**src/rtl/alarm_pattern_player_pkg.sv**
```systemverilog
// Shared definitions for the alarm pattern player: player state encoding and
// the millisecond prescaler divide derived from the system clock frequency.
package alarm_pattern_player_pkg;

   typedef enum logic [1:0] {
      ST_IDLE = 2'd0,
      ST_ON   = 2'd1,
      ST_OFF  = 2'd2
   } state_e;

   localparam int MS_PER_S = 1000;

   // MS_DIV: clock cycles per millisecond tick.
   function automatic int ms_div(input int clk_hz);
      return clk_hz / MS_PER_S;
   endfunction

endpackage

```
**src/rtl/alarm_pattern_player_tone_gen.sv**
```systemverilog
// Phase-accumulator square-wave generator: the output toggles each time the
// accumulator crosses CLK_HZ, giving a square wave of frequency hz.
module tone_gen #(
   parameter int CLK_HZ = 100_000_000,
   parameter int HZ_W   = 12
) (
   input  logic            clk,
   input  logic            rst,
   input  logic            en,
   input  logic            clr,
   input  logic [HZ_W-1:0] hz,
   output logic            wave
);

   localparam int ACC_W = $clog2(CLK_HZ) + 2;
   localparam int SUM_W = ACC_W + 1;
   localparam logic [SUM_W-1:0] LIMIT = SUM_W'(CLK_HZ);

   logic [ACC_W-1:0] acc_q, acc_d;
   logic             wave_q, wave_d;
   logic [SUM_W-1:0] sum;

   always_comb begin
      acc_d  = acc_q;
      wave_d = wave_q;
      // Adding 2*hz per cycle makes each half-period last CLK_HZ/(2*hz) cycles.
      sum    = {1'b0, acc_q} + SUM_W'({hz, 1'b0});
      if (clr) begin
         acc_d  = '0;
         wave_d = 1'b0;
      end else if (en) begin
         if (sum >= LIMIT) begin
            acc_d  = ACC_W'(sum - LIMIT);
            wave_d = ~wave_q;
         end else begin
            acc_d = sum[ACC_W-1:0];
         end
      end
   end

   always_ff @(posedge clk or posedge rst) begin
      if (rst) begin
         acc_q  <= '0;
         wave_q <= 1'b0;
      end else begin
         acc_q  <= acc_d;
         wave_q <= wave_d;
      end
   end

   assign wave = wave_q;

endmodule

```
**src/rtl/alarm_pattern_player.sv**
```systemverilog
// Alarm beep pattern player: latches a beep pattern on set and drives the
// buzzer through tone_gen with ms-accurate on/off phases and repeat counting.
module alarm_pattern_player
   import alarm_pattern_player_pkg::*;
#(
   parameter int CLK_HZ = 100_000_000,
   parameter int HZ_W   = 12,
   parameter int MS_W   = 12,
   parameter int REP_W  = 4
) (
   input  logic             clk,
   input  logic             rst,
   input  logic             set,
   input  logic             stop,
   input  logic             mode,
   input  logic [HZ_W-1:0]  hz_a,
   input  logic [HZ_W-1:0]  hz_b,
   input  logic [MS_W-1:0]  on_ms,
   input  logic [MS_W-1:0]  off_ms,
   input  logic [REP_W-1:0] repeats,
   output logic             buzzer,
   output logic             busy,
   output logic             done
);

   localparam int MS_DIV = ms_div(CLK_HZ);
   localparam int PRE_W  = (MS_DIV > 1) ? $clog2(MS_DIV) : 1;

   state_e           state_q, state_d;
   logic [PRE_W-1:0] pre_q, pre_d;
   logic [MS_W-1:0]  ms_q, ms_d;
   logic [REP_W-1:0] idx_q, idx_d;
   logic             done_q, done_d;
   logic             mode_q, mode_d;
   logic [HZ_W-1:0]  hz_a_q, hz_a_d, hz_b_q, hz_b_d;
   logic [MS_W-1:0]  on_q, on_d, off_q, off_d;
   logic [REP_W-1:0] rep_q, rep_d;

   logic             tick;
   logic             last_beep;
   logic [MS_W-1:0]  on_len;
   logic             tone_clr;
   logic [HZ_W-1:0]  hz_sel;

   assign tick      = (pre_q == PRE_W'(MS_DIV - 1));
   assign on_len    = (on_q == '0) ? MS_W'(1) : on_q;
   assign last_beep = (rep_q != '0) && (idx_q == rep_q - REP_W'(1));
   assign hz_sel    = (!idx_q[0] || !mode_q) ? hz_a_q : hz_b_q;

   always_comb begin
      state_d  = state_q;
      pre_d    = (state_q == ST_IDLE) ? '0 : (tick ? '0 : pre_q + PRE_W'(1));
      ms_d     = tick ? ms_q + MS_W'(1) : ms_q;
      idx_d    = idx_q;
      done_d   = 1'b0;
      mode_d   = mode_q;
      hz_a_d   = hz_a_q;
      hz_b_d   = hz_b_q;
      on_d     = on_q;
      off_d    = off_q;
      rep_d    = rep_q;
      tone_clr = (state_q != ST_ON);

      // Every phase change restarts the ms timebase and the tone phase.
      case (state_q)
         ST_ON: begin
            if (tick && (ms_q == on_len - MS_W'(1))) begin
               pre_d    = '0;
               ms_d     = '0;
               tone_clr = 1'b1;
               if (last_beep) begin
                  state_d = ST_IDLE;
                  done_d  = 1'b1;
               end else if (off_q == '0) begin
                  idx_d   = idx_q + REP_W'(1);
                  state_d = ST_ON;
               end else begin
                  state_d = ST_OFF;
               end
            end
         end
         ST_OFF: begin
            if (tick && (ms_q == off_q - MS_W'(1))) begin
               pre_d    = '0;
               ms_d     = '0;
               tone_clr = 1'b1;
               idx_d    = idx_q + REP_W'(1);
               state_d  = ST_ON;
            end
         end
         default: begin
            ms_d = '0;
         end
      endcase

      if (set) begin
         mode_d   = mode;
         hz_a_d   = hz_a;
         hz_b_d   = hz_b;
         on_d     = on_ms;
         off_d    = off_ms;
         rep_d    = repeats;
         idx_d    = '0;
         pre_d    = '0;
         ms_d     = '0;
         tone_clr = 1'b1;
         done_d   = 1'b0;
         state_d  = ST_ON;
      end

      if (stop) begin
         pre_d    = '0;
         ms_d     = '0;
         tone_clr = 1'b1;
         done_d   = 1'b0;
         state_d  = ST_IDLE;
      end
   end

   always_ff @(posedge clk or posedge rst) begin
      if (rst) begin
         state_q <= ST_IDLE;
         pre_q   <= '0;
         ms_q    <= '0;
         idx_q   <= '0;
         done_q  <= 1'b0;
         mode_q  <= 1'b0;
         hz_a_q  <= '0;
         hz_b_q  <= '0;
         on_q    <= '0;
         off_q   <= '0;
         rep_q   <= '0;
      end else begin
         state_q <= state_d;
         pre_q   <= pre_d;
         ms_q    <= ms_d;
         idx_q   <= idx_d;
         done_q  <= done_d;
         mode_q  <= mode_d;
         hz_a_q  <= hz_a_d;
         hz_b_q  <= hz_b_d;
         on_q    <= on_d;
         off_q   <= off_d;
         rep_q   <= rep_d;
      end
   end

   tone_gen #(
      .CLK_HZ (CLK_HZ),
      .HZ_W   (HZ_W)
   ) u_tone (
      .clk  (clk),
      .rst  (rst),
      .en   (state_q == ST_ON),
      .clr  (tone_clr),
      .hz   (hz_sel),
      .wave (buzzer)
   );

   assign busy = (state_q != ST_IDLE);
   assign done = done_q;

endmodule

```
**config.mk**
```make
export PLATFORM = asap7
export DESIGN_NAME = alarm_pattern_player
export DESIGN_NICKNAME = d
export VERILOG_FILES = /design/src/rtl/alarm_pattern_player_pkg.sv /design/src/rtl/alarm_pattern_player_tone_gen.sv /design/src/rtl/alarm_pattern_player.sv
export SDC_FILE = /design/constraint.sdc
export NUM_CORES = 1
export LEC_CHECK = 0
export BUFFER_PORTS_ARGS = -buffer_cell BUFx3_ASAP7_75t_R
export CAP_MARGIN = 40
export CORE_ASPECT_RATIO = 0.6
export CORE_UTILIZATION = 30
export CORNER = TC
export CTS_CLUSTER_DIAMETER = 20
export DETAILED_ROUTE_END_ITERATION = 10
export HOLD_SLACK_MARGIN = 12.0
export MAX_ROUTING_LAYER = M5
export PLACE_DENSITY = 0.57
export SLEW_MARGIN = 40
export SYNTH_ARGS = -nofsm -noshare
export SYNTH_HDL_FRONTEND = slang
export SYNTH_SLANG_ARGS = --single-unit
```
**constraint.sdc**
```tcl
# times in ps, capacitances in fF
create_clock -name clk -period 1260 [get_ports clk]
set_input_delay 126 -clock clk [delete_from_list [all_inputs] [get_ports clk]]
set_output_delay 126 -clock clk [all_outputs]
set_load 0.5 [all_outputs]
```
**Word-level counts from Yosys, hierarchy flattened**

Cells that the tools add are included.
Widths: inputs -> output; s select.

- Memories kept: 0
- Word-level logic and storage cells: 98
- Bits in writable memories: 0
- Bits in latches: 0
- Memory bits (read-only): 0
- Flip-flop bits (word level): 119

- Equal/unequal tests: 13
- Bitwise logic cells: 1
- Add/subtract/negate cells: 8
- Divide/modulo/power cells: 0
- $lt $le $gt $ge: 1
- Multipliers: 0
- Reductions and logical operators: 18
- Shift-type cells: 0
- Multiplexer cells: 44

Operators with widths:

| cell | count |
|---|---|
| $mux 17 | 6 |
| $mux 29 | 3 |
| $mux 12 | 7 |
| $pmux 17 s2 | 1 |
| $add 29x13->30 | 1 |
| $ge 30x27->1 const B | 1 |
| $sub 29x27->29 const B | 1 |
| $eq 12x12->1 | 2 |
| $logic_not 12->1 | 2 |
| $pmux 12 s2 | 1 |
| $sub 12x1->12 const B | 2 |
| $mux 4 | 5 |
| $add 17x1->17 const B | 1 |
| $eq 17x17->1 const B | 1 |
| $add 12x1->12 const B | 1 |
| $mux 1 | 12 |
| $mux 2 | 6 |
| $ne 3x3->1 const B | 4 |
| $ne 4x4->1 const B | 2 |
| $pmux 4 s2 | 1 |
| $reduce_bool 4->1 | 2 |
| $reduce_bool 2->1 | 3 |
| $reduce_and 5->1 | 1 |
| $add 4x1->4 const B | 1 |
| 15 further kinds | 18 |

**Depth between registers and ports, before layout**

Gate-level depths: netlist (run 1).

- Word-level depth: 11
- Gate-level depth with buffers: 16

**Modules after synthesis**

Synthesis (run 1) repeated with hierarchy kept, for this count alone.

- Cells, all modules: 944
- Area total of the unflattened synthesis: 128.391 sq um

By module, submodules not included:

| module | area each (sq um) | seq. area each (sq um) | instances | cells an instance |
|---|---|---|---|---|
| alarm_pattern_player | 81.954 | 33.738 | 1 | 581 |
| tone_gen | 46.437 | 10.993 | 1 | 363 |

**Worst setup path after synthesis (run 1)**

No wires, ideal clock.

- Path kind: reg2reg
- Start point: register mode_q
- End point: register u_tone.acc_q[12]
- Arrival time: 532.7 ps
- Setup time: 18.8 ps
- Stages on the path, launching flop included: 15
- Data required time: 1241.2 ps
- Path slack: 708.5 ps
- Clock period less this slack: 551.5 ps
- Cells stage by stage: DFFASRHQNx1 > BUFx2 > OA211x2 > AOI21x1 > AND2x2 > AND2x2 > AND5x1 > AOI221x1 > OA21x2 > OR4x1 > AOI21x1 > AND2x4 > BUFx12f > AND3x1 > OA21x2

- Word-level cells in the longest chain between the ends: 8
- Elaborated cells between the ends (all ways): 9

RTL lines:

| element | line | text |
|---|---|---|
| start, declared | alarm_pattern_player.sv:34 | `logic mode_q, mode_d;` |
| start signal, assigned | alarm_pattern_player.sv:139 | `mode_q <= mode_d;` |
| $logic_not 1->1 * | alarm_pattern_player.sv:48 | `assign hz_sel = (!idx_q[0] \|\| !mode_q) ? hz_a_q : hz_b_q;` |
| $logic_or 1x1->1 * | alarm_pattern_player.sv:48 |  |
| $mux 12 * | alarm_pattern_player.sv:48 |  |
| $add 29x13->30 * | alarm_pattern_player_tone_gen.sv:27 | `sum = {1'b0, acc_q} + SUM_W'({hz, 1'b0});` |
| $sub 29x27->29 / $ge 30x27->1 (equally long branches) | alarm_pattern_player_tone_gen.sv:33, alarm_pattern_player_tone_gen.sv:32 |  |
| $mux 29 * | alarm_pattern_player_tone_gen.sv:32 | `if (sum >= LIMIT) begin` |
| $mux 29 * | alarm_pattern_player_tone_gen.sv:31 | `end else if (en) begin` |
| $mux 29 * | alarm_pattern_player_tone_gen.sv:28 | `if (clr) begin` |
| via u_tone.acc_d[12] | alarm_pattern_player_tone_gen.sv:19 | `logic [ACC_W-1:0] acc_q, acc_d;` |
| end signal, assigned | alarm_pattern_player_tone_gen.sv:43 | `acc_q <= '0;` |
| end signal, assigned | alarm_pattern_player_tone_gen.sv:46 | `acc_q <= acc_d;` |
| end, declared | alarm_pattern_player_tone_gen.sv:19 |  |

Mark *: on every way through the listed nets, which the timed path passes. The rest lies on a longest branch. The select of a mux whose other input is x is not followed.
A chain may end at the register's enable or synchronous reset.

**Worst setup path in the final report (run 1)**

- Start point: register mode_q
- End point: register u_tone.acc_q[15]

Same word-level chain as after synthesis.

==> summary.md, run 1 <==
| Metric | Value |
|---|---|
| Outcome | finished, final reports clean |
| Boundary Pins | 60 |
| Register area share after synthesis | 36.8% |
| Area leader, netlist | DFFASRHQNx1 |
| Crit Path Max Fanout | 22 |
| Final Critical Period | 701 ps |
| Largest net degree at the start of global routing | 74 |
| Core Region | 399 um2 |
| Antenna-violating nets left | 0 |
| M3 Routed Length | 986 um |
| M2 Wirelength | 1360 um |
| CTS resizes | 0 |
| Deepest clock path buffer count | 2 |
| Clk Tree Root Cell | BUFx8 |
| Crit-path slowest cell | DFFASRHQNx1 |
| CTS H-tree depth | 4 |
| GRT Residual Overflow | 0 |
| # rows | 57 |
| Top cells by count, synth | DFFASRHQNx1 (118), NAND2x1 (98), OA21x2 (84) |
| DIE HEIGHT | 17.6 um |
| Synth async-reset ratio | 100% |
| Compound-Gate Fraction of Synth Area | 23.4% |
| Adder-cell area share of the yosys netlist | 0.431% |
| CTS tree | built |
| Main synth FF type | DFFASRHQNx1 |
| Antenna Cells | 0 |
| Final nets | 1096 |
| Crit share post-route | 55.7% |
| GRT busiest layer | M2 |
| Final Hold Fails | 0 |
| Total Die Area | 493 um2 |
| Reg2Reg Capture Point | u_tone.acc_q[15]$_DFF_PP0_ |
| Crit Path Category | register to register |
| Global routing usage on M4 | 1.88% |
| Max-Cap Viols | 0 |
| XOR/XNOR Fraction of Synth Area | 7.38% |
| CTS buffer count | 17 |
| Post-CTS setup buffers | 0 |
| P&R area growth vs syn | 17.0% |
| Fin Setup TNS | 0 ps |
| M2 Usage GRT | 19.0% |
| Min-delay worst type | input port to asynchronous set/reset pin |
| M4 wire length | 208 um |
| Yosys cell types | 43 |
| Startpoint types | register |
| RSZ-0062 raised after global routing | no |
| Layout cell share with drive strength beyond 1 | 35.2% |
| M3 usage | 9.84% |
| DR iter-0 viols | 223 |
| Hold Slack | 55.9 ps |
| Area contributors post-synth | DFFASRHQNx1 (37%), NAND2x1 (7.0%), OA21x2 (7.0%) |
| Final setup fails | 0 |
| Reg2Reg Depth | 13 |
| Die Span X | 28.0 um |
| Clock transition at path regs | 12 ps |
| Ys Warns | 1 |
| Latest clock arrival within the worst-skew pair | 85 ps |
| GP Congestion | 0.618 |
| Slew @ Worst Pin | 174 ps |
| First-pass DRT Iterations | 4 |
| Vias in the first global route | 7611 |
| Pwr dens | 2170 nW/um2 |
| First-pass GRT wire length | 4070 um |
| Leakage | 110 nW |
| Post-Syn Instances | 875 |
| Gr usage total | 8.50% |
| CP Data Arrival Time | 762 ps |
| PortBufs | 59 |
| Reg2reg setup slack | 559 ps |
| Filler cells | 1895 |
| Rel. slew slack | 45.6% |
| Vias | 8669 |
| Detailed placement HPWL | 1940 um |
| Fin. max-slew vios | 0 |
| Number of synthesized register bits | 118 |
| Fin Clk Skew | 12.4 ps |
| Synth Cell Area | 122 um2 |
| Fin util | 35.7% |
| Critical path, cell by cell | NOR2x2 -> BUFx12f -> AOI211x1 -> AOI211x1 -> NAND2x2 -> OAI21x1 -> AOI221x1 -> NOR2x1 -> OR4x1 -> AOI21x1 -> AND2x4 -> AO221x1 -> AND4x1 |
| Worst vdd ir | 1090 uV |
| Starting Density | 30.5% |
| Avg WL per Cell | 2.18 um |
| Max Clock Freq | 1430 MHz |
| Vias/cell | 7.25 |
| Worst path max stage delay | 128 ps |
| Crit path top cell by count | AOI211x1 |
| Post-synth top area share | 36.8% |
| Crit path capture type | register |
| Hold-fix buffers, CTS | 0 |
| Syn Area/Cell | 0.139 um2 |
| DR DRC count | 0 |
| Largest family of logic cells by synthesized area | simple AND/OR/NAND/NOR gates |
| Crit path required time | 1320 ps |
| Count leader, synth | DFFASRHQNx1 |
| Detailed-route wire length | 2600 um |
| Reg2reg start | mode_q$_DFFE_PP0P_ |
| Simple-Gate Fraction of Synth Area | 26.7% |
| CTS Sinks | 118 |
-- worst max-delay path by stage --
stage | slack, ps | to | from | depth (start not counted)
global route | 533 | u_tone.acc_q[15]$_DFF_PP0_ | mode_q$_DFFE_PP0P_ | 13
global placement | 492 | u_tone.acc_q[15]$_DFF_PP0_ | idx_q[0]$_DFFE_PP0P_ | 11
detailed placement | 478 | u_tone.acc_q[15]$_DFF_PP0_ | idx_q[0]$_DFFE_PP0P_ | 11
finish | 559 | u_tone.acc_q[15]$_DFF_PP0_ | mode_q$_DFFE_PP0P_ | 13
floorplan | 708 | u_tone.acc_q[12]$_DFF_PP0_ | mode_q$_DFFE_PP0P_ | 14
CTS | 475 | u_tone.acc_q[24]$_DFF_PP0_ | idx_q[0]$_DFFE_PP0P_ | 11
-- logic make-up (layout without fill, tap and decap cells) --
group | after synthesis | in the layout
XOR/XNOR | 56 | 56
buffers and inverters | 104 | 164
adder cells (fa/ha/maj) | 4 | 4
flip-flops | 118 | 118
AND/OR/NAND/NOR | 353 | 353
other | 1 | 118
AO/OA/AOI/OAI | 239 | 239
-- per-layer routing --
metal / share of wire, % / vias up
M3: 38 / 446
M5: 1.7 / 0
M2: 52 / 4904
M1: - / 3269
M6: 0 / 0
M4: 8.0 / 50
M7: 0 / -
-- through the flow --
| stage | area (um2) | cells | power [W] | setup slack [ps] |
|---|---|---|---|---|
| 3_3_place_gp | 133 | 1153 | 0.000141 | 492 |
| 4_1_cts | 140 | 1185 | 0.000310 | 475 |
| 3_5_place_dp | 133 | 1153 | 0.000141 | 478 |
| 2_1_floorplan | 127 | 992 | 0.000132 | 708 |
| 6_report | 142 | 1195 | 0.000309 | 559 |
| 5_1_grt | 142 | 1195 | 0.000319 | 533 |
-- placed cells by master, fill, tap and decap left out, drive strengths merged, types with 11 or more instances in the layout --
cell / instances
TIEHI: 118
AND3: 67
NOR2: 23
XOR2: 16
OA211: 21
DFFASRHQN: 118
OAI21: 16
INV: 69
OR3: 35
AND4: 19
AOI211: 11
XNOR2: 40
AOI21: 31
OA21: 84
AND2: 49
OR4: 17
OR2: 26
BUF: 95
NAND2: 101
AO21: 42
-- flip-flops by register name, summed over array words and instances, names as in the netlist, 12 cells and up --
signal        flops
u_tone.acc_q     28
on_q             12
off_q            12
hz_b_q           12
hz_a_q           12
ms_q             12
pre_q            17
-- worst max-delay path, delay by kind of cell, from the launching register on --
| family | cells | cell delay (ps) |
|---|---|---|
| flops | 1 | 128 |
| compound gates | 6 | 226 |
| buf+inv | 1 | 38 |
| simple gates | 6 | 278 |
-- power by group --
group,total [W],internal (W),switching (W)
clock,0.000167,0.000109,0.0000579
combinational,0.0000520,0.0000262,0.0000257
sequential,0.0000895,0.0000816,0.00000787
-- layout make-up --
class / instances / area [um2] / share of cell area, %
tap: 143 / 4.17 / 2.93
clock buffer: 23 / 6.39 / 4.49
sequential: 118 / 44.7 / 31.4
multi-input combinational: 652 / 70.5 / 49.5
timing repair buffer: 72 / 7.86 / 5.52
clock inverter: 9 / 0.787 / 0.553
tie: 118 / 5.16 / 3.63
inverter: 60 / 2.70 / 1.90
(Power assumes the default switching activity.)
==> run 2: changes to the inputs <==
==> constraint.sdc (replaced) <==
# times in ps, capacitances in fF
create_clock -name clk -period 720 [get_ports clk]
set_input_delay 72 -clock clk [delete_from_list [all_inputs] [get_ports clk]]
set_output_delay 72 -clock clk [all_outputs]
set_load 0.5 [all_outputs]
==> run 2 against run 1 <==
Effect of this change: sequential power up 73%; first-iteration DRC count shrank 3.1%; combinational power increased by 82%; fmax increased by 9.3%; clock power rose by 73%; final cell count is 3.5% higher; global-route usage is 0.057 points higher; critical path depth decreased by 1; sequential share of layout area is 0.61 points lower; highest routed layer unchanged; setup slack worse by 480 ps; routed wire length grew 0.73%; register-to-register slack got worse by 480 ps.
==> summary.md, run 2 (synthesized netlist as in run 1, its figures left out) <==
| Metric | Value |
|---|---|
| Worst Setup EP | u_tone.acc_q[15]$_DFF_PP0_ |
| Final WS setup | 78.4 ps |
| Final Critical Period | 642 ps |
| Fin Clk Skew | 8.45 ps |
| Final Hold Fails | 0 |
| Biggest register | u_tone.acc_q |
| Place WS | 78.0 ps |
| Filler cells | 1855 |
| Die Span X | 28.0 um |
| DR iter-0 viols | 216 |
| Startpoint types | register |
| Avg WL per Cell | 2.12 um |
| Rel. slew slack | 46.8% |
| Reg2Reg Depth | 12 |
| Antenna-violating nets left | 0 |
| Worst vdd ir | 2160 uV |
| Max reg flops | 28 |
| Core Region | 399 um2 |
| DIE HEIGHT | 17.6 um |
| Area of the multi-input gates | 70.5 um2 |
| Hold-fix buffers, CTS | 47 |
| Antenna Cells | 0 |
| Outcome | finished, final reports clean |
| Buffers and inverters on the worst path | 0 |
| Deepest clock path buffer count | 2 |
| Crit path capture type | register |
| Pwr dens | 3710 nW/um2 |
| CTS H-tree depth | 4 |
| Final nets | 1138 |
| RSZ-0062 raised after global routing | no |
| Critical path, cell by cell | NOR2x2 -> AOI211x1 -> NOR2x2 -> AND2x2 -> AND5x1 -> AOI221x1 -> OA21x2 -> OR4x1 -> AOI21x1 -> AND2x4 -> AO221x1 -> AND4x1 |
| Starting Density | 30.5% |
| Detailed-route wire length | 2620 um |
| CP startpoint | idx_q[0]$_DFFE_PP0P_ |
| Vias in the first global route | 7692 |
| Worst path max stage delay | 78 ps |
| Min-delay worst type | input port to asynchronous set/reset pin |
| Biggest regs | u_tone.acc_q x28, pre_q x17 |
| DR DRC count | 0 |
| Reg2reg setup slack | 78 ps |
| Leakage | 109 nW |
| Crit path required time | 780 ps |
| Vias/cell | 7.17 |
| Reg2Reg Capture Point | u_tone.acc_q[15]$_DFF_PP0_ |
| Vias | 8872 |
| PortBufs | 59 |
| Clock transition at path regs | 14 ps |
| Latest clock arrival within the worst-skew pair | 82 ps |
| Fin. max-slew vios | 0 |
| Max Clock Freq | 1560 MHz |
| CP delay by family, top | simple AND/OR/NAND/NOR gates |
| Boundary Pins | 60 |
| # rows | 57 |
| First-pass DRT Iterations | 3 |
| Critical path depth | 12 |
| Post-CTS setup buffers | 0 |
| Detailed placement HPWL | 1980 um |
| Gr usage total | 8.56% |
| CTS Sinks | 118 |
| Crit Path Category | register to register |
| Crit-path slowest cell | AOI211x1 |
| First-pass GRT wire length | 4100 um |
| Final setup fails | 0 |
| Layout cell share with drive strength beyond 1 | 37.7% |
| Max-Cap Viols | 0 |
| P&R area growth vs syn | 19.3% |
| CTS tree | built |
| Clk Tree Root Cell | BUFx8 |
| CTS resizes | 0 |
| Slew @ Worst Pin | 170 ps |
| GP Congestion | 0.634 |
| CP Data Arrival Time | 702 ps |
| Most frequent cells in the layout | DFFASRHQNx1 (118), TIEHIx1 (118), NAND2x1 (98), OA21x2 (84), AND3x1 (67) |
| CTS buffer count | 17 |
| GRT Residual Overflow | 0 |
| Sequential cell area | 44.7 um2 |
| Crit path top cell by count | NOR2x2 |
| Total Die Area | 493 um2 |
| Fin Setup TNS | 0 ps |
| Crit Path Max Fanout | 27 |
| Crit share post-route | 89.1% |
| Reg2reg start | idx_q[0]$_DFFE_PP0P_ |
| Largest net degree at the start of global routing | 80 |
## run 2: cell type report
cell class	count	share of cell area [%]
Multi-Input combinational cell	652	48.6
Sequential cell	118	30.8
Timing Repair Buffer	114	6.76
Clock buffer	17	3.66
Tie cell	118	3.56
Tap cell	143	2.87
Clock inverter	15	1.89
Inverter	60	1.85
## run 2: worst min path at each step
stage / start / to / slack [ps] / cells past startpoint
floorplan: hz_a_q[0]$_DFFE_PP0P_ / hz_a_q[0]$_DFFE_PP0P_ / 67 / 2
global placement: hz_a_q[5]$_DFFE_PP0P_ / hz_a_q[5]$_DFFE_PP0P_ / 71 / 2
detailed placement: hz_a_q[11]$_DFFE_PP0P_ / hz_a_q[11]$_DFFE_PP0P_ / 72 / 2
CTS: rst / hz_b_q[7]$_DFFE_PP0P_ / 12 / 2
global route: hz_a[7] / hz_a_q[7]$_DFFE_PP0P_ / 13 / 2
finish: rst / hz_b_q[7]$_DFFE_PP0P_ / 12 / 2
## run 2: power breakdown
group	total [W]	internal, W	switching [W]
clock network	0.000289	0.000171	0.000118
registers	0.000155	0.000143	0.0000125
logic	0.0000948	0.0000478	0.0000469
total	0.000539	0.000362	0.000177
## run 2: routing by layer
layer / global-route usage (%) / wire length (um) / vias up
M5: 1.64 / 48 / 0
M2: 19.1 / 1360 / 5020
M4: 1.95 / 205 / 57
M7: - / 0 / -
M3: 9.92 / 1010 / 442
M1: - / - / 3353
M6: - / 0 / 0
## run 2: metrics by stage
stage	cell area, um2	std cells	total power [W]	hold slack, ps	utilization [%]
3_3_place_gp	133	1156	0.000247	71.4	33.3
5_1_grt	145	1237	0.000556	12.8	36.4
3_5_place_dp	134	1158	0.000248	71.6	33.5
4_1_cts	145	1237	0.000543	12.1	36.4
6_report	145	1237	0.000539	12.1	36.4
2_1_floorplan	127	992	0.000231	67.3	-
==> run 3: changes to the inputs <==
--- a/config.mk
+++ b/config.mk
@@ -7,7 +7,7 @@
 export LEC_CHECK = 0
 export BUFFER_PORTS_ARGS = -buffer_cell BUFx3_ASAP7_75t_R
 export CAP_MARGIN = 40
-export CORE_ASPECT_RATIO = 0.6
+export CORE_ASPECT_RATIO = 0.9
 export CORE_UTILIZATION = 30
 export CORNER = TC
 export CTS_CLUSTER_DIAMETER = 20
==> run 3 against run 2 <==
Effect of this change: design area decreased by 0.42%; sequential share of layout area increased by 0.13 points; setup slack got worse by 35 ps; die area decreased by 0.51%; routed wire length decreased by 11%; final cell count increased by 0.81%; clock skew decreased by 2.4 ps; global-route usage decreased by 0.84 points; register-to-register slack got worse by 35 ps; utilization decreased by 0.26 points.
==> summary.md, run 3 (synthesized netlist as in run 1, its figures left out) <==
| Metric | Value |
|---|---|
| DR iter-0 viols | 191 |
| Detailed-route wire length | 2340 um |
| Hold Slack | 21.6 ps |
| M2 Wirelength | 1090 um |
| CTS H-tree depth | 4 |
| Final Critical Period | 676 ps |
| Biggest regs | u_tone.acc_q x28, pre_q x17 |
| CTS buffer count | 17 |
| CTS tree | built |
| # rows | 70 |
| M4 wire length | 134 um |
| Crit-path slowest cell | AOI211x1 |
| DR DRC count | 0 |
| Max reg flops | 28 |
| Starting Density | 30.4% |
| Crit path required time | 785 ps |
| Total Die Area | 490 um2 |
| Deepest clock path buffer count | 2 |
| Final WS setup | 43.6 ps |
| Crit path capture type | register |
| Hold-fix buffers, CTS | 55 |
| Most frequent cells in the layout | DFFASRHQNx1 (118), TIEHIx1 (118), NAND2x1 (98), OA21x2 (84), AND3x1 (67) |
| Final setup fails | 0 |
| CP Data Arrival Time | 741 ps |
| Post-CTS setup buffers | 0 |
| Slew @ Worst Pin | 167 ps |
| Vias | 8561 |
| Largest net degree at the start of global routing | 99 |
| Vias/cell | 6.87 |
| Avg WL per Cell | 1.87 um |
| CTS resizes | 0 |
| CTS Sinks | 118 |
| GP Congestion | 0.593 |
| First-pass GRT wire length | 3860 um |
| Detailed placement HPWL | 1740 um |
| Worst vdd ir | 1250 uV |
| M3 Routed Length | 1060 um |
| Place WS | 48.2 ps |
| Boundary Pins | 60 |
| Fin Clk Skew | 6.03 ps |
| Pwr dens | 3260 nW/um2 |
| Reg2reg start | idx_q[0]$_DFFE_PP0P_ |
| Max Clock Freq | 1480 MHz |
| Layout cell share with drive strength beyond 1 | 38.4% |
| Core Region | 400 um2 |
| Fin util | 36.1% |
| DIE HEIGHT | 21.1 um |
| Crit share post-route | 93.9% |
| Fin Setup TNS | 0 ps |
| Max-Cap Viols | 0 |
| RSZ-0062 raised after global routing | no |
| Die Span X | 23.2 um |
| Leakage | 109 nW |
| Vias in the first global route | 7890 |
| Reg2Reg Capture Point | u_tone.acc_q[15]$_DFF_PP0_ |
| Fin. max-slew vios | 0 |
| Antenna-violating nets left | 0 |
| Crit Path Category | register to register |
| GRT Residual Overflow | 0 |
| Outcome | finished, final reports clean |
| Final Hold Fails | 0 |
| Worst path max stage delay | 89 ps |
| Final nets | 1151 |
| Clk Tree Root Cell | BUFx4 |
| Min-delay worst type | input port to asynchronous set/reset pin |
| Reg2reg setup slack | 44 ps |
| Biggest register | u_tone.acc_q |
| CP delay by family, top | simple AND/OR/NAND/NOR gates |
| Gr usage total | 7.72% |
| Latest clock arrival within the worst-skew pair | 86 ps |
| Crit Path Max Fanout | 36 |
| Critical path, cell by cell | NOR2x2 -> AOI211x1 -> NOR2x1 -> AND5x1 -> AOI221x1 -> OA21x2 -> OR4x1 -> AOI21x1 -> AND2x4 -> AO221x1 -> AND4x1 |
| P&R area growth vs syn | 18.8% |
| PortBufs | 59 |
| First-pass DRT Iterations | 4 |
| Clock transition at path regs | 16 ps |
| Antenna Cells | 0 |
| Rel. slew slack | 47.8% |
| Reg2Reg Depth | 11 |
| Startpoint types | register |
| Buffers and inverters on the worst path | 0 |
run 3: cell count changes in the layout (fill, tap and decap cells not counted), sizes merged:
| cell | change |
|---|---|
| BUF | +17 |
| CKINVDC | -4 |
run 3: worst max-delay path by stage:
stage                                     from                    endpoint  slack [ps]  cells past startpoint
after floorplan             mode_q$_DFFE_PP0P_  u_tone.acc_q[12]$_DFF_PP0_         168                     14
after global placement    idx_q[0]$_DFFE_PP0P_  u_tone.acc_q[15]$_DFF_PP0_          57                     11
after detailed placement  idx_q[0]$_DFFE_PP0P_  u_tone.acc_q[15]$_DFF_PP0_          48                     12
after CTS                 idx_q[0]$_DFFE_PP0P_  u_tone.acc_q[15]$_DFF_PP0_          44                     12
after global routing      idx_q[0]$_DFFE_PP0P_  u_tone.acc_q[15]$_DFF_PP0_          17                     11
final                     idx_q[0]$_DFFE_PP0P_  u_tone.acc_q[15]$_DFF_PP0_          44                     11
run 3: where the power goes:
| part | leakage (nW) | internal (W) | total, W | switching, W |
|---|---|---|---|---|
| clock network | 7.48 | 0.000127 | 0.000221 | 0.0000933 |
| registers | 19.1 | 0.000142 | 0.000154 | 0.0000118 |
| logic | 82.6 | 0.0000507 | 0.0000969 | 0.0000462 |
run 3: metal layers:
metal | GRT usage, % | up-vias | part of all wire (%)
M3 | 10.6 | 322 | 46
M1 | - | 3379 | -
M5 | 1.49 | 0 | 2.2
M6 | - | 0 | 0
M4 | 1.47 | 55 | 5.7
M7 | - | - | 0
M2 | 15.7 | 4805 | 47
run 3: worst register-to-register path: cells and delay by family, from the launching register on:
family	cells	stage delay (ps)
AND/OR/NAND/NOR	6	306
AO/OA/AOI/OAI	5	280
flip-flops	1	70
run 3: metrics by stage:
stage,cell area (um2),total power (W),instances
2_1_floorplan,127,0.000231,992
3_3_place_gp,133,0.000245,1152
3_5_place_dp,133,0.000247,1154
4_1_cts,143,0.000473,1241
5_1_grt,145,0.000489,1247
6_report,145,0.000472,1247
run 3: final cells by class:
type,count,area (um2)
Sequential cell,118,44.7
Multi-Input combinational cell,652,70.5
Tie cell,118,5.16
Clock buffer,21,4.16
Tap cell,140,4.08
Clock inverter,11,1.27
Inverter,60,2.68
Timing Repair Buffer,127,11.9
Fill cell,1879,256
